This design was run with modified .lib files in place of the original ASAP7 PDK's. Gate delays, capacitances and power were changed (see the excerpt below), so these are not the results of the original ASAP7. The PDK's .lef, .gds and wire RC files are unchanged.

`config.mk`:
```
export PLATFORM = asap7
export DESIGN_NAME = dmem_access_ctrl_flat
export DESIGN_NICKNAME = d
export VERILOG_FILES = /design/src/rtl/dmem_access_ctrl_if.sv /design/src/rtl/dmem_access_ctrl.sv /design/src/flat_wrapper.sv
export SDC_FILE = /design/constraint.sdc
export NUM_CORES = 1
export LEC_CHECK = 0
export BC_NLDM_LIB_FILES = /design/modified/asap7sc7p5t_AO_RVT_FF_nldm_211120.lib /design/modified/asap7sc7p5t_INVBUF_RVT_FF_nldm_220122.lib /design/modified/asap7sc7p5t_OA_RVT_FF_nldm_211120.lib /design/modified/asap7sc7p5t_SIMPLE_RVT_FF_nldm_211120.lib /design/modified/asap7sc7p5t_SEQ_RVT_FF_nldm_220123.lib
export BUFFER_PORTS_ARGS = -buffer_cell BUFx2_ASAP7_75t_R
export CORE_MARGIN = 0.5
export CORE_UTILIZATION = 45
export CORNER = BC
export CTS_CLUSTER_SIZE = 40
export DETAILED_ROUTE_END_ITERATION = 10
export PLACE_DENSITY = 0.71
export SYNTH_ARGS = -nofsm -noshare
export SYNTH_HDL_FRONTEND = slang
export SYNTH_SLANG_ARGS = --single-unit
export TNS_END_PERCENT = 50
```
`constraint.sdc`:
```
# times in ps, capacitances in fF
create_clock -name clk -period 350 [get_ports clk]
set_clock_uncertainty 5 [all_clocks]
set_input_delay 70 -clock clk [delete_from_list [all_inputs] [get_ports clk]]
set_output_delay 70 -clock clk [all_outputs]
set_load 1 [all_outputs]
```
`src/rtl/dmem_access_ctrl_if.sv`:
```
// Bundles the CPU request/response handshake and the data-memory port of dmem_access_ctrl.
// slave = controller view, master = CPU plus memory environment view.
interface dmem_access_ctrl_if;
  logic        req_valid;
  logic        req_ready;
  logic        req_we;
  logic [1:0]  req_size;
  logic        req_signed;
  logic [31:0] req_addr;
  logic [31:0] req_wdata;
  logic        rsp_valid;
  logic [31:0] rsp_rdata;
  logic        rsp_err;
  logic [31:0] mem_addr;
  logic [31:0] mem_din;
  logic        mem_w;
  logic        mem_r;
  logic [31:0] mem_dout;

  modport slave (
    input  req_valid, req_we, req_size, req_signed, req_addr, req_wdata, mem_dout,
    output req_ready, rsp_valid, rsp_rdata, rsp_err, mem_addr, mem_din, mem_w, mem_r
  );

  modport master (
    output req_valid, req_we, req_size, req_signed, req_addr, req_wdata, mem_dout,
    input  req_ready, rsp_valid, rsp_rdata, rsp_err, mem_addr, mem_din, mem_w, mem_r
  );
endinterface

```
`src/rtl/dmem_access_ctrl.sv`:
```
// Data-memory access controller: byte/half/word loads and stores onto a word-indexed memory,
// read-modify-write for sub-word stores. Optional macro DMEM_BOUNDS_CHK_EN adds an address range check.
module dmem_access_ctrl #(
  parameter int MEM_IDX_W = 7
) (
  input logic               clk,
  input logic               rst_n,
  dmem_access_ctrl_if.slave bus
);

  typedef enum logic [2:0] {
    S_IDLE = 3'd0,
    S_RD   = 3'd1,
    S_CAP  = 3'd2,
    S_WR   = 3'd3,
    S_DONE = 3'd4
  } state_t;

  state_t      state_q, state_d;
  logic        we_q, we_d;
  logic [1:0]  size_q, size_d;
  logic        signed_q, signed_d;
  logic [1:0]  lane_q, lane_d;
  logic [31:0] wdata_q, wdata_d;
  logic        rsp_valid_q, rsp_valid_d;
  logic        rsp_err_q, rsp_err_d;
  logic [31:0] rsp_rdata_q, rsp_rdata_d;
  logic [31:0] mem_addr_q, mem_addr_d;
  logic [31:0] mem_din_q, mem_din_d;
  logic        mem_w_q, mem_w_d;
  logic        mem_r_q, mem_r_d;
  logic        bad_s;

  function automatic logic req_bad(input logic [1:0] size, input logic [1:0] low);
    logic b;
    case (size)
      2'd0:    b = 1'b0;
      2'd1:    b = low[0];
      2'd2:    b = (low != 2'd0);
      default: b = 1'b1;
    endcase
    return b;
  endfunction

  function automatic logic [31:0] load_extract(input logic [1:0] size, input logic sgn,
                                               input logic [1:0] lane, input logic [31:0] word);
    logic [7:0]  b;
    logic [15:0] h;
    logic [31:0] r;
    case (lane)
      2'd0:    b = word[7:0];
      2'd1:    b = word[15:8];
      2'd2:    b = word[23:16];
      default: b = word[31:24];
    endcase
    h = lane[1] ? word[31:16] : word[15:0];
    case (size)
      2'd0:    r = {{24{sgn & b[7]}}, b};
      2'd1:    r = {{16{sgn & h[15]}}, h};
      default: r = word;
    endcase
    return r;
  endfunction

  function automatic logic [31:0] store_merge(input logic [1:0] size, input logic [1:0] lane,
                                              input logic [31:0] word, input logic [31:0] wd);
    logic [31:0] r;
    r = word;
    case (size)
      2'd0: begin
        case (lane)
          2'd0:    r[7:0]   = wd[7:0];
          2'd1:    r[15:8]  = wd[7:0];
          2'd2:    r[23:16] = wd[7:0];
          default: r[31:24] = wd[7:0];
        endcase
      end
      2'd1: begin
        if (lane[1]) r[31:16] = wd[15:0];
        else         r[15:0]  = wd[15:0];
      end
      default: r = wd;
    endcase
    return r;
  endfunction

  // Request legality: alignment/size, plus the optional upper-address range check.
  always_comb begin
`ifdef DMEM_BOUNDS_CHK_EN
    bad_s = req_bad(bus.req_size, bus.req_addr[1:0]) |
            ((bus.req_addr >> (MEM_IDX_W + 2)) != 32'd0);
`else
    bad_s = req_bad(bus.req_size, bus.req_addr[1:0]);
`endif
  end

  // Next-state and next-output decode; strobes and rsp_valid default low so each lasts one cycle.
  always_comb begin
    state_d     = state_q;
    we_d        = we_q;
    size_d      = size_q;
    signed_d    = signed_q;
    lane_d      = lane_q;
    wdata_d     = wdata_q;
    rsp_valid_d = 1'b0;
    rsp_err_d   = rsp_err_q;
    rsp_rdata_d = rsp_rdata_q;
    mem_addr_d  = mem_addr_q;
    mem_din_d   = mem_din_q;
    mem_w_d     = 1'b0;
    mem_r_d     = 1'b0;
    case (state_q)
      S_IDLE: begin
        if (bus.req_valid) begin
          we_d     = bus.req_we;
          size_d   = bus.req_size;
          signed_d = bus.req_signed;
          lane_d   = bus.req_addr[1:0];
          wdata_d  = bus.req_wdata;
          if (bad_s) begin
            state_d     = S_DONE;
            rsp_valid_d = 1'b1;
            rsp_err_d   = 1'b1;
            rsp_rdata_d = 32'd0;
          end else if (bus.req_we && (bus.req_size == 2'd2)) begin
            state_d    = S_WR;
            mem_addr_d = {2'b00, bus.req_addr[31:2]};
            mem_din_d  = bus.req_wdata;
            mem_w_d    = 1'b1;
          end else begin
            state_d    = S_RD;
            mem_addr_d = {2'b00, bus.req_addr[31:2]};
            mem_r_d    = 1'b1;
          end
        end else begin
          state_d = S_IDLE;
        end
      end
      S_RD:   state_d = S_CAP;
      S_CAP: begin
        // mem_dout now holds the word read in S_RD
        if (we_q) begin
          state_d   = S_WR;
          mem_din_d = store_merge(size_q, lane_q, bus.mem_dout, wdata_q);
          mem_w_d   = 1'b1;
        end else begin
          state_d     = S_DONE;
          rsp_valid_d = 1'b1;
          rsp_err_d   = 1'b0;
          rsp_rdata_d = load_extract(size_q, signed_q, lane_q, bus.mem_dout);
        end
      end
      S_WR: begin
        state_d     = S_DONE;
        rsp_valid_d = 1'b1;
        rsp_err_d   = 1'b0;
        rsp_rdata_d = 32'd0;
      end
      S_DONE:  state_d = S_IDLE;
      default: state_d = S_IDLE;
    endcase
  end

  // State and registered outputs; reset abandons any access in flight.
  always_ff @(posedge clk or negedge rst_n) begin
    if (!rst_n) begin
      state_q     <= S_IDLE;
      we_q        <= 1'b0;
      size_q      <= 2'd0;
      signed_q    <= 1'b0;
      lane_q      <= 2'd0;
      wdata_q     <= 32'd0;
      rsp_valid_q <= 1'b0;
      rsp_err_q   <= 1'b0;
      rsp_rdata_q <= 32'd0;
      mem_addr_q  <= 32'd0;
      mem_din_q   <= 32'd0;
      mem_w_q     <= 1'b0;
      mem_r_q     <= 1'b0;
    end else begin
      state_q     <= state_d;
      we_q        <= we_d;
      size_q      <= size_d;
      signed_q    <= signed_d;
      lane_q      <= lane_d;
      wdata_q     <= wdata_d;
      rsp_valid_q <= rsp_valid_d;
      rsp_err_q   <= rsp_err_d;
      rsp_rdata_q <= rsp_rdata_d;
      mem_addr_q  <= mem_addr_d;
      mem_din_q   <= mem_din_d;
      mem_w_q     <= mem_w_d;
      mem_r_q     <= mem_r_d;
    end
  end

  assign bus.req_ready = (state_q == S_IDLE);
  assign bus.rsp_valid = rsp_valid_q;
  assign bus.rsp_err   = rsp_err_q;
  assign bus.rsp_rdata = rsp_rdata_q;
  assign bus.mem_addr  = mem_addr_q;
  assign bus.mem_din   = mem_din_q;
  assign bus.mem_w     = mem_w_q;
  assign bus.mem_r     = mem_r_q;

endmodule
```
`src/flat_wrapper.sv`:
```
// flat-port wrapper written by rule: the top's interface ports become plain ports
module dmem_access_ctrl_flat 
#(
  parameter int MEM_IDX_W = 7
)
  (clk, rst_n, bus_req_valid, bus_req_we, bus_req_size, bus_req_signed, bus_req_addr, bus_req_wdata, bus_mem_dout, bus_req_ready, bus_rsp_valid, bus_rsp_rdata, bus_rsp_err, bus_mem_addr, bus_mem_din, bus_mem_w, bus_mem_r);
  dmem_access_ctrl_if bus_i ();
  input logic clk;
  input logic rst_n;
  input wire logic [$bits(bus_i.req_valid)-1:0] bus_req_valid;
  input wire logic [$bits(bus_i.req_we)-1:0] bus_req_we;
  input wire logic [$bits(bus_i.req_size)-1:0] bus_req_size;
  input wire logic [$bits(bus_i.req_signed)-1:0] bus_req_signed;
  input wire logic [$bits(bus_i.req_addr)-1:0] bus_req_addr;
  input wire logic [$bits(bus_i.req_wdata)-1:0] bus_req_wdata;
  input wire logic [$bits(bus_i.mem_dout)-1:0] bus_mem_dout;
  output wire logic [$bits(bus_i.req_ready)-1:0] bus_req_ready;
  output wire logic [$bits(bus_i.rsp_valid)-1:0] bus_rsp_valid;
  output wire logic [$bits(bus_i.rsp_rdata)-1:0] bus_rsp_rdata;
  output wire logic [$bits(bus_i.rsp_err)-1:0] bus_rsp_err;
  output wire logic [$bits(bus_i.mem_addr)-1:0] bus_mem_addr;
  output wire logic [$bits(bus_i.mem_din)-1:0] bus_mem_din;
  output wire logic [$bits(bus_i.mem_w)-1:0] bus_mem_w;
  output wire logic [$bits(bus_i.mem_r)-1:0] bus_mem_r;
  assign bus_i.req_valid = bus_req_valid;
  assign bus_i.req_we = bus_req_we;
  assign bus_i.req_size = bus_req_size;
  assign bus_i.req_signed = bus_req_signed;
  assign bus_i.req_addr = bus_req_addr;
  assign bus_i.req_wdata = bus_req_wdata;
  assign bus_i.mem_dout = bus_mem_dout;
  assign bus_req_ready = bus_i.req_ready;
  assign bus_rsp_valid = bus_i.rsp_valid;
  assign bus_rsp_rdata = bus_i.rsp_rdata;
  assign bus_rsp_err = bus_i.rsp_err;
  assign bus_mem_addr = bus_i.mem_addr;
  assign bus_mem_din = bus_i.mem_din;
  assign bus_mem_w = bus_i.mem_w;
  assign bus_mem_r = bus_i.mem_r;
  dmem_access_ctrl #(.MEM_IDX_W(MEM_IDX_W)) u_core (.clk(clk), .rst_n(rst_n), .bus(bus_i));
endmodule
```
`asap7_excerpts/config.mk`:
```
# From asap7/config.mk (excerpt)
# A value set with ?= is a default, which the design's own settings replace.
export DONT_USE_CELLS          = *x1p*_ASAP7* *xp*_ASAP7*
export DONT_USE_CELLS          += SDF* ICG*
export IO_PLACER_H             ?= M4
export IO_PLACER_V             ?= M5
export PLACE_DENSITY ?= 0.60
export MIN_ROUTING_LAYER       ?= M2
export MIN_CLK_ROUTING_LAYER   ?= M4
export MAX_ROUTING_LAYER       ?= M7
```
`asap7_excerpts/tech.lef`:
```
# From asap7/lef/asap7_tech_1x_201209.lef (excerpt)
LAYER M2
  TYPE ROUTING ;
  DIRECTION HORIZONTAL ;
  WIDTH 0.018 ;
  PITCH 0.045 0.036 ;
END M2
LAYER M3
  TYPE ROUTING ;
  DIRECTION VERTICAL ;
  PITCH 0.036 ;
  WIDTH 0.018 ;
END M3
LAYER M4
  TYPE ROUTING ;
  DIRECTION HORIZONTAL ;
  PITCH 0.048 ;
  WIDTH 0.024 ;
END M4
LAYER M5
  TYPE ROUTING ;
  DIRECTION VERTICAL ;
  PITCH 0.048 ;
  WIDTH 0.024 ;
END M5
LAYER M6
  TYPE ROUTING ;
  DIRECTION HORIZONTAL ;
  PITCH 0.064 ;
  WIDTH 0.032 ;
END M6
LAYER M7
  TYPE ROUTING ;
  DIRECTION VERTICAL ;
  PITCH 0.064 ;
  WIDTH 0.032 ;
  TYPE ROUTING ;
  DIRECTION VERTICAL ;
END M7
# From asap7/lef/asap7sc7p5t_28_R_1x_220121a.lef (excerpt)
SITE asap7sc7p5t
  CLASS CORE ;
  SIZE 0.054 BY 0.270 ;
END asap7sc7p5t
```
`asap7_excerpts/setRC.tcl`:
```
# From asap7/setRC.tcl (excerpt)
# kohm/um and fF/um, for estimates until the routed wires are extracted.
set_layer_rc -layer M2 -resistance 4.62311E-02 -capacitance 1.84542E-01
set_layer_rc -layer M3 -resistance 3.63251E-02 -capacitance 1.53955E-01
set_layer_rc -layer M4 -resistance 2.03083E-02 -capacitance 1.89434E-01
set_layer_rc -layer M5 -resistance 1.93005E-02 -capacitance 1.71593E-01
set_layer_rc -layer M6 -resistance 1.18619E-02 -capacitance 1.76146E-01
set_layer_rc -layer M7 -resistance 1.25311E-02 -capacitance 1.47030E-01
set_wire_rc -signal -resistance 3.23151E-02 -capacitance 1.73323E-01
set_wire_rc -clock -resistance 5.13971E-02 -capacitance 1.44549E-01
```
`asap7_excerpts/modified/cells.lib`:
```
/* modified .lib (not the original values) */
/* An excerpt, not the whole library; the values are the modified ones that the flow read. It holds,
   for a selection of cell families, the type with the most instances after synthesis of the first
   run. Some cells of the worst setup path after layout of the first run are included. Delay tables
   are given for some arcs of that path, cut to the rows and columns near its slews and loads. Of an
   arc's conditions, only those that set its delay on the path are kept. The other tables are
   samples, cut to their first index points. Units and nominal conditions, the same in each file,
   are given once. Other cells, attributes and tables are omitted. */
/* /design/modified/asap7sc7p5t_AO_RVT_FF_nldm_211120.lib (modified) */
library (asap7sc7p5t_AO_RVT_FF_nldm_211120) {
  delay_model : table_lookup;
  capacitive_load_unit (1,ff);
  leakage_power_unit : "1pW";
  time_unit : "1ps";
  voltage_unit : "1V";
  nom_voltage : 0.77;
  lu_table_template (delay_template_7x7_x1) {
    variable_1 : input_net_transition;
    variable_2 : total_output_net_capacitance;
  }
  power_lut_template (power_template_7x7_x1) {
    variable_1 : input_transition_time;
    variable_2 : total_output_net_capacitance;
  }
  cell (AO21x1_ASAP7_75t_R) {
    area : 0.08748;
    leakage_power () {
      value : 37.7269;
    }
    pin (Y) {
      direction : output;
      function : "(A1 * A2) + (B)";
      timing () {
        related_pin : "A1";
        timing_sense : positive_unate;
        timing_type : combinational;
        cell_rise (delay_template_7x7_x1) {
          index_1 ("5, 10");
          index_2 ("0.72, 1.44");
          values ( \
            "11.4441, 13.5553", \
            "12.259, 14.3736" \
          );
        }
      }
      internal_power () {
        related_pin : "B";
        when : "(!A1 * !A2)";
        rise_power (power_template_7x7_x1) {
          index_1 ("5, 10");
          index_2 ("0.72, 1.44, 2.88");
          values ( \
            "0.151967, 0.159116, 0.165316", \
            "0.14467, 0.150553, 0.15697" \
          );
        }
      }
    }
    pin (A1) {
      direction : input;
      capacitance : 0.675809;
      rise_capacitance : 0.675809;
      fall_capacitance : 0.666641;
    }
    pin (A2) {
      direction : input;
      capacitance : 0.691249;
      rise_capacitance : 0.691249;
      fall_capacitance : 0.691061;
    }
    pin (B) {
      direction : input;
      capacitance : 0.691565;
      rise_capacitance : 0.683232;
      fall_capacitance : 0.691565;
    }
  }
}
/* /design/modified/asap7sc7p5t_INVBUF_RVT_FF_nldm_220122.lib (modified) */
library (asap7sc7p5t_INVBUF_RVT_FF_nldm_211120) {
  lu_table_template (delay_template_7x7_x1) {
    variable_1 : input_net_transition;
    variable_2 : total_output_net_capacitance;
  }
  cell (BUFx2_ASAP7_75t_R) {
    area : 0.0729;
    leakage_power () {
      value : 74.8016;
    }
    pin (Y) {
      direction : output;
      function : "A";
      timing () {
        related_pin : "A";
        timing_sense : positive_unate;
        timing_type : combinational;
        cell_rise (delay_template_7x7_x1) {
          index_1 ("5, 10, 20");
          index_2 ("1.44, 2.88, 5.76");
          values ( \
            "17.1962, 20.2954, 25.7908", \
            "19.2625, 22.3537, 27.8526", \
            "22.9243, 25.9963, 31.4812" \
          );
        }
      }
    }
    pin (A) {
      direction : input;
      capacitance : 0.478945;
      rise_capacitance : 0.478945;
      fall_capacitance : 0.478666;
    }
  }
  cell (INVx1_ASAP7_75t_R) {
    area : 0.04374;
    leakage_power () {
      value : 22.5052;
    }
    pin (Y) {
      direction : output;
      function : "!A";
      timing () {
        related_pin : "A";
        timing_sense : negative_unate;
        timing_type : combinational;
        cell_fall (delay_template_7x7_x1) {
          index_1 ("20, 40, 80");
          index_2 ("5.76, 11.52, 23.04");
          values ( \
            "20.1867, 32.7136, 57.984", \
            "25.8874, 38.8616, 64.0982", \
            "33.8456, 50.3832, 76.1109" \
          );
        }
      }
    }
    pin (A) {
      direction : input;
      capacitance : 0.622182;
      rise_capacitance : 0.622147;
      fall_capacitance : 0.622182;
    }
  }
}
/* /design/modified/asap7sc7p5t_OA_RVT_FF_nldm_211120.lib (modified) */
library (asap7sc7p5t_OA_RVT_FF_nldm_211120) {
  lu_table_template (delay_template_7x7_x1) {
    variable_1 : input_net_transition;
    variable_2 : total_output_net_capacitance;
  }
  power_lut_template (power_template_7x7_x1) {
    variable_1 : input_transition_time;
    variable_2 : total_output_net_capacitance;
  }
  cell (OA211x2_ASAP7_75t_R) {
    area : 0.11664;
    pin (Y) {
      direction : output;
      function : "(A1 * B * C) + (A2 * B * C)";
      timing () {
        related_pin : "C";
        timing_sense : positive_unate;
        timing_type : combinational;
        when : "(A1 * A2 * B)";
        cell_fall (delay_template_7x7_x1) {
          index_1 ("10, 20, 40, 80, 160, 320");
          index_2 ("1.44, 2.88");
          values ( \
            "37.8452, 41.6966", \
            "42.1757, 46.0335", \
            "51.5407, 55.4012", \
            "67.4586, 71.566", \
            "90.5668, 95.0855", \
            "125.076, 130.16" \
          );
        }
      }
    }
    pin (A1) {
      direction : input;
      capacitance : 0.681869;
      rise_capacitance : 0.676165;
      fall_capacitance : 0.681869;
    }
    pin (A2) {
      direction : input;
      capacitance : 0.718728;
      rise_capacitance : 0.718284;
      fall_capacitance : 0.718728;
    }
    pin (B) {
      direction : input;
      capacitance : 0.550641;
      rise_capacitance : 0.550641;
      fall_capacitance : 0.542167;
    }
    pin (C) {
      direction : input;
      capacitance : 0.563549;
      rise_capacitance : 0.563549;
      fall_capacitance : 0.553319;
    }
  }
  cell (OA21x2_ASAP7_75t_R) {
    area : 0.10206;
    leakage_power () {
      value : 49.7251;
    }
    pin (Y) {
      direction : output;
      function : "(A1 * B) + (A2 * B)";
      internal_power () {
        related_pin : "B";
        when : "(!A1 * A2)";
        rise_power (power_template_7x7_x1) {
          index_1 ("5, 10");
          index_2 ("1.44, 2.88");
          values ( \
            "0.344916, 0.360878", \
            "0.335544, 0.350446" \
          );
        }
      }
    }
    pin (A1) {
      direction : input;
      capacitance : 0.77913;
      rise_capacitance : 0.768751;
      fall_capacitance : 0.77913;
    }
    pin (A2) {
      direction : input;
      capacitance : 0.817097;
      rise_capacitance : 0.817097;
      fall_capacitance : 0.81701;
    }
    pin (B) {
      direction : input;
      capacitance : 0.801764;
      rise_capacitance : 0.801764;
      fall_capacitance : 0.792858;
    }
  }
  cell (OAI22x1_ASAP7_75t_R) {
    area : 0.1458;
    pin (Y) {
      direction : output;
      function : "(!A1 * !A2) + (!B1 * !B2)";
      timing () {
        related_pin : "B1";
        timing_sense : negative_unate;
        timing_type : combinational;
        when : "(A1 * A2 * !B2)";
        cell_rise (delay_template_7x7_x1) {
          index_1 ("5, 10, 20");
          index_2 ("0.72, 1.44");
          values ( \
            "11.9845, 14.4518", \
            "13.5353, 16.0158", \
            "16.2147, 18.9622" \
          );
        }
      }
    }
    pin (A1) {
      direction : input;
      capacitance : 1.50903;
      rise_capacitance : 1.48843;
      fall_capacitance : 1.50903;
    }
    pin (A2) {
      direction : input;
      capacitance : 1.68234;
      rise_capacitance : 1.68234;
      fall_capacitance : 1.68113;
    }
    pin (B1) {
      direction : input;
      capacitance : 1.39153;
      rise_capacitance : 1.38979;
      fall_capacitance : 1.39153;
    }
    pin (B2) {
      direction : input;
      capacitance : 1.57407;
      rise_capacitance : 1.57407;
      fall_capacitance : 1.55334;
    }
  }
}
/* /design/modified/asap7sc7p5t_SIMPLE_RVT_FF_nldm_211120.lib (modified) */
library (asap7sc7p5t_SIMPLE_RVT_FF_nldm_250407) {
  lu_table_template (delay_template_7x7) {
    variable_1 : input_net_transition;
    variable_2 : total_output_net_capacitance;
  }
  cell (AND3x1_ASAP7_75t_R) {
    area : 0.08748;
    cell_leakage_power : 30.3067;
    leakage_power () {
      value : 30.3067;
    }
    pin (Y) {
      direction : output;
      function : "(A * B * C)";
      timing () {
        related_pin : "A";
        timing_sense : positive_unate;
        timing_type : combinational;
        cell_rise (delay_template_7x7) {
          index_1 ("5, 10, 20");
          index_2 ("0.72, 1.44");
          values ( \
            "18.4396, 21.4365", \
            "19.9096, 22.8898", \
            "22.8236, 25.8195" \
          );
        }
      }
    }
    pin (A) {
      direction : input;
      capacitance : 0.620656;
      rise_capacitance : 0.619801;
      fall_capacitance : 0.620656;
    }
    pin (B) {
      direction : input;
      capacitance : 0.581825;
      rise_capacitance : 0.581825;
      fall_capacitance : 0.571212;
    }
    pin (C) {
      direction : input;
      capacitance : 0.613146;
      rise_capacitance : 0.613146;
      fall_capacitance : 0.601804;
    }
  }
  cell (NAND2x1_ASAP7_75t_R) {
    area : 0.08748;
    cell_leakage_power : 43.0835;
    leakage_power () {
      value : 43.0835;
    }
    pin (Y) {
      direction : output;
      function : "(!A) + (!B)";
      timing () {
        related_pin : "A";
        timing_sense : negative_unate;
        timing_type : combinational;
        cell_rise (delay_template_7x7) {
          index_1 ("5, 10");
          index_2 ("0.72, 1.44");
          values ( \
            "6.4366, 8.09848", \
            "7.797, 9.46881" \
          );
        }
      }
    }
    pin (A) {
      direction : input;
      capacitance : 1.10056;
      rise_capacitance : 1.10056;
      fall_capacitance : 1.06622;
    }
    pin (B) {
      direction : input;
      capacitance : 1.10216;
      rise_capacitance : 1.10052;
      fall_capacitance : 1.10216;
    }
  }
  cell (NOR2x1_ASAP7_75t_R) {
    area : 0.08748;
    cell_leakage_power : 24.7714;
    leakage_power () {
      value : 24.7714;
    }
    pin (Y) {
      direction : output;
      function : "(!A * !B)";
      timing () {
        related_pin : "A";
        timing_sense : negative_unate;
        timing_type : combinational;
        cell_rise (delay_template_7x7) {
          index_1 ("5, 10, 20");
          index_2 ("0.72, 1.44, 2.88");
          values ( \
            "6.0407, 7.72253, 11.012", \
            "7.12574, 8.86125, 12.1671", \
            "8.52362, 10.5928, 14.2662" \
          );
        }
      }
    }
    pin (A) {
      direction : input;
      capacitance : 1.23107;
      rise_capacitance : 1.18961;
      fall_capacitance : 1.23107;
    }
    pin (B) {
      direction : input;
      capacitance : 1.24773;
      rise_capacitance : 1.24773;
      fall_capacitance : 1.24552;
    }
  }
  cell (OR3x1_ASAP7_75t_R) {
    area : 0.08748;
    cell_leakage_power : 36.4034;
    leakage_power () {
      value : 36.4034;
    }
    pin (Y) {
      direction : output;
      function : "(A) + (B) + (C)";
      timing () {
        related_pin : "C";
        timing_sense : positive_unate;
        timing_type : combinational;
        cell_fall (delay_template_7x7) {
          index_1 ("5, 10, 20, 40");
          index_2 ("1.44, 2.88");
          values ( \
            "29.2329, 34.8126", \
            "30.3902, 35.9684", \
            "32.6052, 38.1861", \
            "36.0576, 41.7996" \
          );
        }
      }
    }
    pin (A) {
      direction : input;
      capacitance : 0.692917;
      rise_capacitance : 0.692917;
      fall_capacitance : 0.691615;
    }
    pin (B) {
      direction : input;
      capacitance : 0.649978;
      rise_capacitance : 0.637548;
      fall_capacitance : 0.649978;
    }
    pin (C) {
      direction : input;
      capacitance : 0.685044;
      rise_capacitance : 0.671153;
      fall_capacitance : 0.685044;
    }
  }
  cell (TIEHIx1_ASAP7_75t_R) {
    area : 0.04374;
    cell_leakage_power : 0.510259;
    leakage_power () {
      value : 0.510259;
    }
    pin (H) {
      direction : output;
      function : "1";
    }
  }
}
/* /design/modified/asap7sc7p5t_SEQ_RVT_FF_nldm_220123.lib (modified) */
library (asap7sc7p5t_SEQ_RVT_FF_nldm_220123) {
  lu_table_template (delay_template_7x7) {
    variable_1 : input_net_transition;
    variable_2 : total_output_net_capacitance;
  }
  power_lut_template (passive_power_template_7x1) {
    variable_1 : input_transition_time;
  }
  cell (DFFASRHQNx1_ASAP7_75t_R) {
    area : 0.37908;
    leakage_power () {
      value : 106.776;
    }
    pin (QN) {
      direction : output;
      function : "IQN";
      timing () {
        related_pin : "CLK";
        timing_sense : non_unate;
        timing_type : rising_edge;
        cell_rise (delay_template_7x7) {
          index_1 ("5, 10, 20");
          index_2 ("2.88, 5.76, 11.52, 23.04");
          values ( \
            "43.5271, 52.6244, 68.0996, 97.0362", \
            "44.9634, 54.0588, 69.5688, 98.4434", \
            "47.5086, 56.6069, 72.1111, 100.986" \
          );
        }
      }
    }
    pin (CLK) {
      direction : input;
      capacitance : 0.56353;
      rise_capacitance : 0.56353;
      fall_capacitance : 0.563313;
      internal_power () {
        when : "(!D * !RESETN * !SETN * !QN)";
        rise_power (passive_power_template_7x1) {
          index_1 ("5, 10");
          values ( \
            "0.31443, 0.30988" \
          );
        }
      }
    }
    pin (D) {
      direction : input;
      capacitance : 0.69824;
      rise_capacitance : 0.69824;
      fall_capacitance : 0.694972;
    }
    pin (RESETN) {
      direction : input;
      capacitance : 0.899258;
      rise_capacitance : 0.899258;
      fall_capacitance : 0.896339;
    }
    pin (SETN) {
      direction : input;
      capacitance : 1.3042;
      rise_capacitance : 1.30156;
      fall_capacitance : 1.3042;
    }
    ff (IQN,IQNN) {
      clear : "!SETN";
      clocked_on : "CLK";
      next_state : "!D";
      preset : "!RESETN";
    }
  }
}
```
# results with the modified .lib
== The excerpt's cells in the synthesized netlist of the first run ==
{| class="wikitable"
|+ Cells by type
! cell type !! count !! area of all instances (um2)
|-
| INVx1 || 150 || 6.561
|-
| DFFASRHQNx1 || 138 || 52.313
|-
| AO21x1 || 106 || 9.273
|-
| BUFx2 || 68 || 4.957
|-
| OA21x2 || 65 || 6.634
|-
| NOR2x1 || 64 || 5.599
|-
| OA211x2 || 47 || 5.482
|-
| NAND2x1 || 44 || 3.849
|-
| OAI22x1 || 41 || 5.978
|-
| AND3x1 || 18 || 1.575
|-
| OR3x1 || 11 || 0.962
|-
| TIEHIx1 || 1 || 0.044
|-
| other types (14) || 119 || 14.245
|-
| all cells || 872 || 117.471
|}

== Cell delays on the worst setup path of the routed design of the first run ==
Loads are pin plus wire capacitance. Wire resistance can move a delay away from a plain table lookup.

* Path type: flip-flop to flip-flop
* Launch clock arrival: 81.2 ps

{| class="wikitable"
|+ Arcs
! cell type !! pins !! edge in and out !! wire delay to the input (ps) !! input transition (ps) !! load (fF) !! arc delay (ps)
|-
| DFFASRHQNx1 || CLK to QN || rise to rise || 0.0 || 18.3 || 7.72 || 61.1
|-
| INVx1 || A to Y || rise to fall || 0.6 || 53.4 || 20.85 || 61.3
|-
| OA211x2 || C to Y || fall to fall || 4.3 || 110.4 || 0.94 || 74.8
|-
| OR3x1 || C to Y || fall to fall || 0.1 || 16.8 || 1.81 || 33.2
|-
| OA211x2 || C to Y || fall to fall || 0.4 || 19.5 || 1.45 || 42.0
|-
| OAI22x1 || B1 to Y || fall to rise || 0.1 || 15.9 || 0.81 || 15.5
|}

* Arrival: 374.4 ps
* Data required time: 414.2 ps
* Slack: 39.9 ps

# results with the modified .lib
==> flow_metrics.tcl, run 1 <==
set metrics [dict create \
    status "complete, no violations" \
    finalInstanceArea_um2 149.6 \
    required_ps 414 \
    worstPathMaxFanout 27 \
    placedCellCount 1277 \
    fin_ws_ps 39.85 \
    reg2reg_depth 5 \
    fin_nets 1326 \
    totalNegativeSetupSlack_ps 0 \
    grtUsageTotal_pct 11.72 \
    hold_violations 0 \
    synth_area_per_cell_um2 0.1347 \
    rsz0062_at_grt "no" \
    die_h_um 17.16 \
    fin_crit_ps 310.1 \
    synth_top_area_share_pct 44.53 \
    critical-path-max-stage-delay_ps 75 \
    ys.warnings.count 1 \
    startpoint "u_core.size_q[0]$_DFFE_PN0P_" \
    pre_cts_slack_ps 39.68 \
    ys_seq_area_share_pct 44.53 \
    die_w_um 17.16 \
    drt-initial-drc-count 355 \
    clock_latency_ps 83 \
    crit_type "reg2reg" \
    final_core_util_pct 58.36 \
    cts_tree "done" \
    fin_crit_sh_pct 88.61 \
    setup_viol 0 \
    start_util_pct 45.83 \
    clock_path_buffers 2 \
    drt-pass1-iter-count 4 \
    cp-start-kind "register" \
    synth_commonest_cells "150 x INVx1, 138 x DFFASRHQNx1, 106 x AO21x1" \
    cts_buffers 17 \
    synth_cells 872 \
    final_cells 1354 \
    synth-seq-cells 138 \
    r2r_start "u_core.size_q[0]$_DFFE_PN0P_" \
    antenna_cells 0 \
    drv_cap 0 \
    grt_max_degree 78 \
    ff2ff_setup_slack_ps 40 \
    drt-total-wl_mm 2.863 \
    syn_area_um2 117.5 \
    clk_pin_slew_ps 22 \
    rows 59 \
    worstSetupEndpointType "register" \
    core_um2 256.3 \
    ctsRootBufferMaster "BUFx4" \
    cts_setup_buffers 0 \
    vias_per_cell 6.900 \
    min_path_type "in2async" \
    synth_flop_cell "DFFASRHQNx1" \
    ir_drop_uv 9159 \
    grt_pass1_vias 8344 \
    numClockSinks 138 \
    gp_congestion 0.5653 \
    hpwl_mm 2.122 \
    worst_slew_pin_slew_ps 192.0 \
    postPlaceCellArea_um2 138.7 \
    port_buffers 201 \
    vias 9342 \
    avgRoutedWirePerCell_um 2.114 \
    grt_pass1_wl_mm 4.414 \
    drive_above_1_share_pct 35.60 \
    remaining_drc_errors 0 \
    maxSlewViolCount 0 \
    fmax_mhz 3224 \
    slowest_stage "OA211x2" \
    ctsHoldBuffers 31 \
    async_flop_share_pct 100.0 \
    yosysMostFrequentCell "INVx1" \
    die-area_um2 294.3 \
    p_leak_nw 42.06 \
    power_mw 4.208 \
    crit_chain "INVx1, OA211x2, OR3x1, OA211x2, OAI22x1" \
    pin_count 204 \
    r2r-end "u_core.bus.mem_din[29]$_DFFE_PN0P_" \
    synth.largest_area_cell "DFFASRHQNx1" \
    cp_common_cell "OA211x2" \
    whs_ps 1.481 \
    yosysUniqueCellTypes 26 \
    ctsResizeCount 0 \
    ant_nets 0 \
    grt-ovfl-total 0 \
    power-per-cell-area_nw_per_um2 28130 \
    maxSlewHeadroom_pct 39.99 \
    synth_area_leaders "DFFASRHQNx1 45%, AO21x1 7.9%, OA21x2 5.6%" \
    cts_max_level 4 \
    syn_to_final_growth_pct 27.35 \
    crit_arrival_ps 374 \
]
## cell usage in the layout, fill, tap and decap left out, types with 3 or more instances in the layout
| master | synthesis | layout |
|---|---|---|
| AND2x2 | 13 | 13 |
| AND3x1 | 18 | 18 |
| AO21x1 | 106 | 106 |
| AO221x1 | 24 | 24 |
| AO22x1 | 10 | 10 |
| AOI211x1 | 8 | 8 |
| AOI21x1 | 7 | 7 |
| BUFx10 | 0 | 16 |
| BUFx2 | 68 | 245 |
| BUFx3 | 8 | 13 |
| BUFx6f | 1 | 12 |
| CKINVDCx10 | 0 | 3 |
| CKINVDCx6p67 | 0 | 5 |
| DFFASRHQNx1 | 138 | 138 |
| INVx1 | 150 | 150 |
| INVx6 | 0 | 3 |
| NAND2x1 | 44 | 44 |
| NOR2x1 | 64 | 64 |
| OA211x2 | 47 | 47 |
| OA21x2 | 65 | 65 |
| OAI21x1 | 32 | 32 |
| OAI22x1 | 41 | 41 |
| OR2x2 | 10 | 10 |
| OR3x1 | 11 | 11 |
| TIEHIx1 | 1 | 138 |
## metal layers
layer,GRT usage (%),up-vias,wire [µm]
M1,-,3493,-
M2,29.22,4974,1046
M3,21.16,733,1338
M4,4.307,142,363
M5,3.474,0,114
M6,0,0,0
M7,0,-,0
## area by class of cell
type                            instances  area (µm²)
Fill cell                            1399       106.7
Tap cell                              118       3.441
Multi-Input combinational cell        505       52.74
Inverter                              150       6.561
Tie cell                              140       6.124
Clock buffer                           17       3.368
Timing Repair Buffer                  271       20.85
Clock inverter                         15       4.214
Sequential cell                       138       52.31
## flip-flops by register name (all words and copies together) (netlist names)
| register | cells |
|---|---|
| u_core.bus.rsp_valid | 1 |
| u_core.wdata_q | 32 |
| u_core.lane_q | 2 |
| u_core.bus.mem_r | 1 |
| u_core.size_q | 2 |
| u_core.bus.mem_addr | 30 |
| u_core.bus.rsp_rdata | 32 |
| u_core.signed_q | 1 |
| u_core.bus.mem_din | 32 |
| u_core.bus.rsp_err | 1 |
| u_core.we_q | 1 |
| u_core.bus.mem_w | 1 |
| u_core.state_q | 2 |
## worst max-delay path: cells and delay by family (launching register included)
kind            cells  cell delay [ps]
compound gates      3              132
buf+inv             1               61
simple gates        1               33
flops               1               61
## how the worst max path moves through the flow
stage                                                 endpoint  slack (ps)
after floorplan             u_core.bus.mem_din[24]$_DFFE_PN0P_          58
after global placement    u_core.bus.rsp_rdata[22]$_DFFE_PN0P_          43
after detailed placement  u_core.bus.rsp_rdata[17]$_DFFE_PN0P_          40
after CTS                 u_core.bus.rsp_rdata[17]$_DFFE_PN0P_          48
after global routing        u_core.bus.mem_din[29]$_DFFE_PN0P_          35
final                       u_core.bus.mem_din[29]$_DFFE_PN0P_          40
## kinds of logic after synthesis
| group | Yosys count | synth area share [%] |
|---|---|---|
| compound gates | 340 | 32.46 |
| other cells | 2 | 0.07447 |
| flops | 138 | 44.53 |
| simple gates | 165 | 12.41 |
| buf+inv | 227 | 10.53 |
## report_power, final
part           switching (mW)  internal [mW]
registers               0.270          0.901
clock network           0.326          0.352
logic                    1.09           1.26
total                    1.69           2.52
No activity file was read; power rests on OpenSTA's default activity.
==> run 2: changes to the inputs <==
Settings changed: SLEW_MARGIN set to 20.
Clock period 350 ps to 290 ps, I/O delays scaled along.
# results with the modified .lib
==> run 2 against run 1 <==
Cell count increased by 3.7%. Largest cell class unchanged. First-iteration DRC count decreased by 25%. Power increased by 23%. Sequential power increased by 21%. Combinational power increased by 23%. Cell area increased by 2.7%. Critical path type unchanged. Non-clock buffer count increased by 50. Clock power increased by 29%. Utilization increased by 1.6 points. Maximum frequency increased by 9.4%. Sequential cell count unchanged.
==> flow_metrics.tcl, run 2 (synthesized netlist as in run 1, its figures left out) <==
set metrics [dict create \
    status "complete, no violations" \
    rows 59 \
    vias 9765 \
    postPlaceCellArea_um2 140.6 \
    cts_buffers 17 \
    m3_length_mm 1.408 \
    die_h_um 17.16 \
    grt_pass1_vias 8789 \
    p_leak_nw 45.52 \
    power-per-cell-area_nw_per_um2 33800 \
    maxSlewViolCount 0 \
    vias_per_cell 6.955 \
    worstSetupEndpointType "register" \
    gp_congestion 0.5827 \
    clock_path_buffers 2 \
    grtUsageTotal_pct 12.00 \
    crit_arrival_ps 344 \
    grt_max_degree 62 \
    netSwitchingPower_mw 2.042 \
    drt-pass1-iter-count 4 \
    required_ps 350 \
    hpwl_mm 2.188 \
    rsz0062_at_grt "no" \
    maxSlewHeadroom_pct 56.47 \
    grt_pass1_wl_mm 4.538 \
    clk_pin_slew_ps 20 \
    cts_max_level 4 \
    min_path_type "in2async" \
    die-area_um2 294.3 \
    avgRoutedWirePerCell_um 2.094 \
    port_buffers 201 \
    combPwrFrac_pct 55.8 \
    totalNegativeSetupSlack_ps 0 \
    core_um2 256.3 \
    fin_nets 1376 \
    remaining_drc_errors 0 \
    crit_type "reg2reg" \
    drive_above_1_share_pct 38.10 \
    fmax_mhz 3526 \
    setup_viol 0 \
    syn_to_final_growth_pct 30.83 \
    p_int_mw 3.153 \
    die_w_um 17.16 \
    pin_count 204 \
    clock_latency_ps 83 \
    fin_crit_sh_pct 97.79 \
    drt-m2-wl_mm 1.061 \
    pwr-share-seq_pct 27.4 \
    start_util_pct 45.83 \
    cts_tree "done" \
    ir_drop_uv 9956 \
    drt-initial-drc-count 266 \
    drv_cap 0 \
    numClockSinks 138 \
    cp-start-kind "register" \
    finalInstanceArea_um2 153.7 \
    sw_frac_of_total_pct 39.31 \
    drt-total-wl_mm 2.940 \
    mostFrequentLayoutCell "BUFx2" \
    m4WireLength_um 366 \
    worst_slew_pin_slew_ps 139.3 \
    fin_crit_ps 283.6 \
    clock_power_share_pct 16.8 \
    final_cell_mix "273 x BUFx2, 150 x INVx1, 138 x DFFASRHQNx1, 138 x TIEHIx1, 106 x AO21x1" \
    grt-ovfl-total 0 \
    ant_nets 0 \
    worstPathMaxFanout 12 \
    ctsRootBufferMaster "BUFx4" \
    hold_violations 0 \
    antenna_cells 0 \
]
## run 2: cell count changes in the layout (fill, tap and decap cells not counted)
cell	change
BUFx2	+28
BUFx3	+18
BUFx6f	+4
CKINVDCx6p67	-3
BUFx24	+2
CKINVDCx10	-2
CKINVDCx5p33	+2
INVx6	+1
## run 2: worst max-delay path, cell delays in order, from the launching register on
cell and delay [ps]:
DFFASRHQNx1 68, NAND2x1 13, OA211x2 39, OR5x1 65, OA211x2 58, OAI22x1 18
## run 2: final cells by class
type | instances | area (µm²)
tie | 140 | 6.124
sequential | 138 | 52.31
multi-input combinational | 505 | 52.74
fill | 1395 | 102.7
clock buffer | 19 | 4.243
clock inverter | 13 | 3.222
tap | 118 | 3.441
timing repair buffer | 321 | 25.05
inverter | 150 | 6.561
## run 2: through the flow
stage	utilization [%]	hold slack, ps	total power [mW]	cells	worst slack (ps)
after floorplan	-	33.65	3.724	1010	10.26
after global placement	54.86	34.72	4.263	1296	6.954
after detailed placement	54.86	35.45	4.280	1296	6.256
after CTS	59.74	1.753	5.170	1397	3.004
after global routing	59.95	0.01696	5.341	1404	1.993
final	59.95	2.071	5.195	1404	6.401
## run 2: routing by layer
metal | track usage (%) | up-vias | share of wire (%)
M1 | - | 3593 | -
M2 | 29.02 | 5232 | 36
M3 | 23.00 | 794 | 48
M4 | 3.768 | 136 | 12
M5 | 3.419 | 5 | 3.4
M6 | 0 | 5 | 0
M7 | 0 | - | 0.10
## run 2: final timing paths
path                                                          start                                   end  slack, ps  depth (start not counted)
max in group asynchronous                                     rst_n   u_core.bus.rsp_rdata[2]$_DFFE_PN0P_        170                          3
worst min register to register  u_core.bus.rsp_rdata[0]$_DFFE_PN0P_   u_core.bus.rsp_rdata[0]$_DFFE_PN0P_         35                          1
min in group clk                                     bus_req_signed           u_core.signed_q$_DFFE_PN0P_          3                          3
worst max-delay path                   u_core.lane_q[1]$_DFFE_PN0P_  u_core.bus.rsp_rdata[15]$_DFFE_PN0P_          6                          5
worst min-delay path                                          rst_n   u_core.bus.mem_addr[22]$_DFFE_PN0P_          2                          2
worst max register to register         u_core.lane_q[1]$_DFFE_PN0P_  u_core.bus.rsp_rdata[15]$_DFFE_PN0P_          6                          5
## run 2: repair_timing
action,in CTS,in global routing
endpoints found under the setup margin,0,20
resized for setup,0,0
hold buffers,69,4
setup buffers,0,3
endpoints found under the hold margin,89,4
## run 2: power groups by stage
| stage | Clock (mW) | Sequential, mW | Combinational [mW] |
|---|---|---|---|
| 6_report | 0.874 | 1.42 | 2.90 |
| 5_1_grt | 0.905 | 1.44 | 3.00 |
| 4_1_cts | 0.879 | 1.42 | 2.87 |
| 3_5_place_dp | 0 | 1.44 | 2.84 |
| 3_3_place_gp | 0 | 1.44 | 2.83 |
| 2_1_floorplan | 0 | 1.36 | 2.36 |
==> run 3: changes to the inputs <==
Settings changed: CELL_PAD_IN_SITES_DETAIL_PLACEMENT set to 1, CELL_PAD_IN_SITES_GLOBAL_PLACEMENT set to 1, CORE_UTILIZATION 45 to 44, CTS_BUF_LIST set to BUFx16f_ASAP7_75t_R, PLACE_DENSITY 0.71 to 0.85.
# results with the modified .lib
==> run 3 against run 2 <==
Critical path depth up 2. Worst hold slack better by 7.9 ps. Global-route usage up 0.45 points. Sequential share of layout area rose by 0.62 points. Worst setup slack gained 2.4 ps. Cell area shrank 1.8%. Maximum frequency grew 0.85%. Utilization is 2.6 points lower. Die area increased by 2.1%. Sequential cell count is the same. Cell count is 4.9% lower. Non-clock buffer count down 71. Critical path type unchanged. Largest power group unchanged.
==> flow_metrics.tcl, run 3 (synthesized netlist as in run 1, its figures left out) <==
set metrics [dict create \
    drt-pass1-iter-count 4 \
    critical-path-top-delay-family "compound AO/OA/AOI/OAI gates" \
    power_mw 5.460 \
    required_ps 331 \
    pin_count 204 \
    fin_crit_sh_pct 96.97 \
    m4WireLength_um 341 \
    worstPathMaxFanout 16 \
    min_path_type "in2reg" \
    maxSlewViolCount 0 \
    antenna_cells 0 \
    core_um2 263.3 \
    ctsHoldBuffers 0 \
    gp_congestion 0.5995 \
    start_util_pct 44.61 \
    setup_viol 0 \
    rsz0062_at_grt "no" \
    drive_above_1_share_pct 34.57 \
    drt-total-wl_mm 3.105 \
    ir_drop_uv 12450 \
    vias_per_cell 7.189 \
    ctsRootBufferMaster "BUFx16f" \
    power-per-cell-area_nw_per_um2 36180 \
    drt-m2-wl_mm 1.101 \
    p_leak_nw 45.10 \
    grt_pass1_wl_mm 4.749 \
    fmax_mhz 3556 \
    worstSetupEndpointType "register" \
    hold_violations 0 \
    pre_cts_slack_ps 9.998 \
    grt_max_degree 79 \
    cts_max_level 4 \
    grt_pass1_vias 9134 \
    die_h_um 17.34 \
    drt-initial-drc-count 224 \
    grtUsageTotal_pct 12.45 \
    clk_pin_slew_ps 14 \
    hp-start "bus_req_we" \
    clock_path_buffers 2 \
    crit_arrival_ps 322 \
    maxSlewHeadroom_pct 37.06 \
    clock_latency_ps 61 \
    crit_chain "BUFx6f, BUFx6f, OR2x2, OA211x2, OR3x1, OA211x2, OAI22x1" \
    vias 9597 \
    numClockSinks 138 \
    remaining_drc_errors 0 \
    rows 60 \
    die_w_um 17.34 \
    m3_length_mm 1.530 \
    totalNegativeSetupSlack_ps 0 \
    cts_setup_buffers 0 \
    crit_type "reg2reg" \
    status "complete, no violations" \
    cts_buffers 17 \
    ctsResizeCount 0 \
    placedCellCount 1303 \
    avgRoutedWirePerCell_um 2.326 \
    grtUsagem2_pct 29.09 \
    fin_nets 1305 \
    ant_nets 0 \
    drv_cap 0 \
    fin_crit_ps 281.2 \
    critical-path-max-stage-delay_ps 44 \
    cp-start-kind "register" \
    final_cells 1335 \
    grt-ovfl-total 0 \
    cts_tree "done" \
    hpwl_mm 2.339 \
    final_cell_mix "200 x BUFx2, 150 x INVx1, 138 x DFFASRHQNx1, 138 x TIEHIx1, 106 x AO21x1" \
    grt.busiest_layer "M2" \
    syn_to_final_growth_pct 28.47 \
    startpoint "u_core.lane_q[1]$_DFFE_PN0P_" \
    grt.m3_usage_pct 24.99 \
    r2r_start "u_core.lane_q[1]$_DFFE_PN0P_" \
    critical_path_buf_inv_count 2 \
    mostFrequentLayoutCell "BUFx2" \
    slowest_stage "DFFASRHQNx1" \
    port_buffers 201 \
    worst_slew_pin_slew_ps 201.4 \
    die-area_um2 300.6 \
    grtUsagem4_pct 3.156 \
    fin_ws_ps 8.795 \
]
-- run 3: area by class of cell --
type	count	area, µm²
Fill cell	1956	112.4
Timing Repair Buffer	250	19.96
Multi-Input combinational cell	505	52.75
Tie cell	140	6.124
Tap cell	120	3.499
Clock buffer	20	6.415
Clock inverter	12	3.295
Inverter	150	6.561
Sequential cell	138	52.31
-- run 3: final timing paths --
check / end / slack [ps] / depth (start not counted)
min in group asynchronous: u_core.bus.mem_addr[22]$_DFFE_PN0P_ / 11 / 1
max in group asynchronous: u_core.bus.rsp_rdata[31]$_DFFE_PN0P_ / 177 / 2
hold / removal: u_core.we_q$_DFFE_PN0P_ / 10 / 2
hold reg to reg: u_core.bus.rsp_rdata[3]$_DFFE_PN0P_ / 35 / 1
setup reg to reg: u_core.bus.mem_din[29]$_DFFE_PN0P_ / 9 / 7
setup / recovery: u_core.bus.mem_din[29]$_DFFE_PN0P_ / 9 / 7
-- run 3: where the power goes --
group | leakage, nW | switching [mW] | internal (mW)
clock | 6.55 | 0.410 | 0.713
sequential | 8.77 | 0.326 | 1.09
combinational | 29.8 | 1.36 | 1.56
-- run 3: metrics by stage --
step / instance area, µm² / hold WS [ps] / util (%)
after floorplan: 123.5 / 33.65 / -
after global routing: 150.9 / 7.589 / 57.31
after global placement: 141.2 / 35.03 / 53.62
after detailed placement: 141.2 / 35.07 / 53.62
after CTS: 150.9 / 6.330 / 57.31
final: 150.9 / 10.01 / 57.31
-- run 3: per-layer routing --
metal  vias up  part of all wire (%)
M5           0                   4.3
M6           0                     0
M3         730                    49
M1        3451                     -
M2        5257                    35
M4         159                    11
M7           -                     0
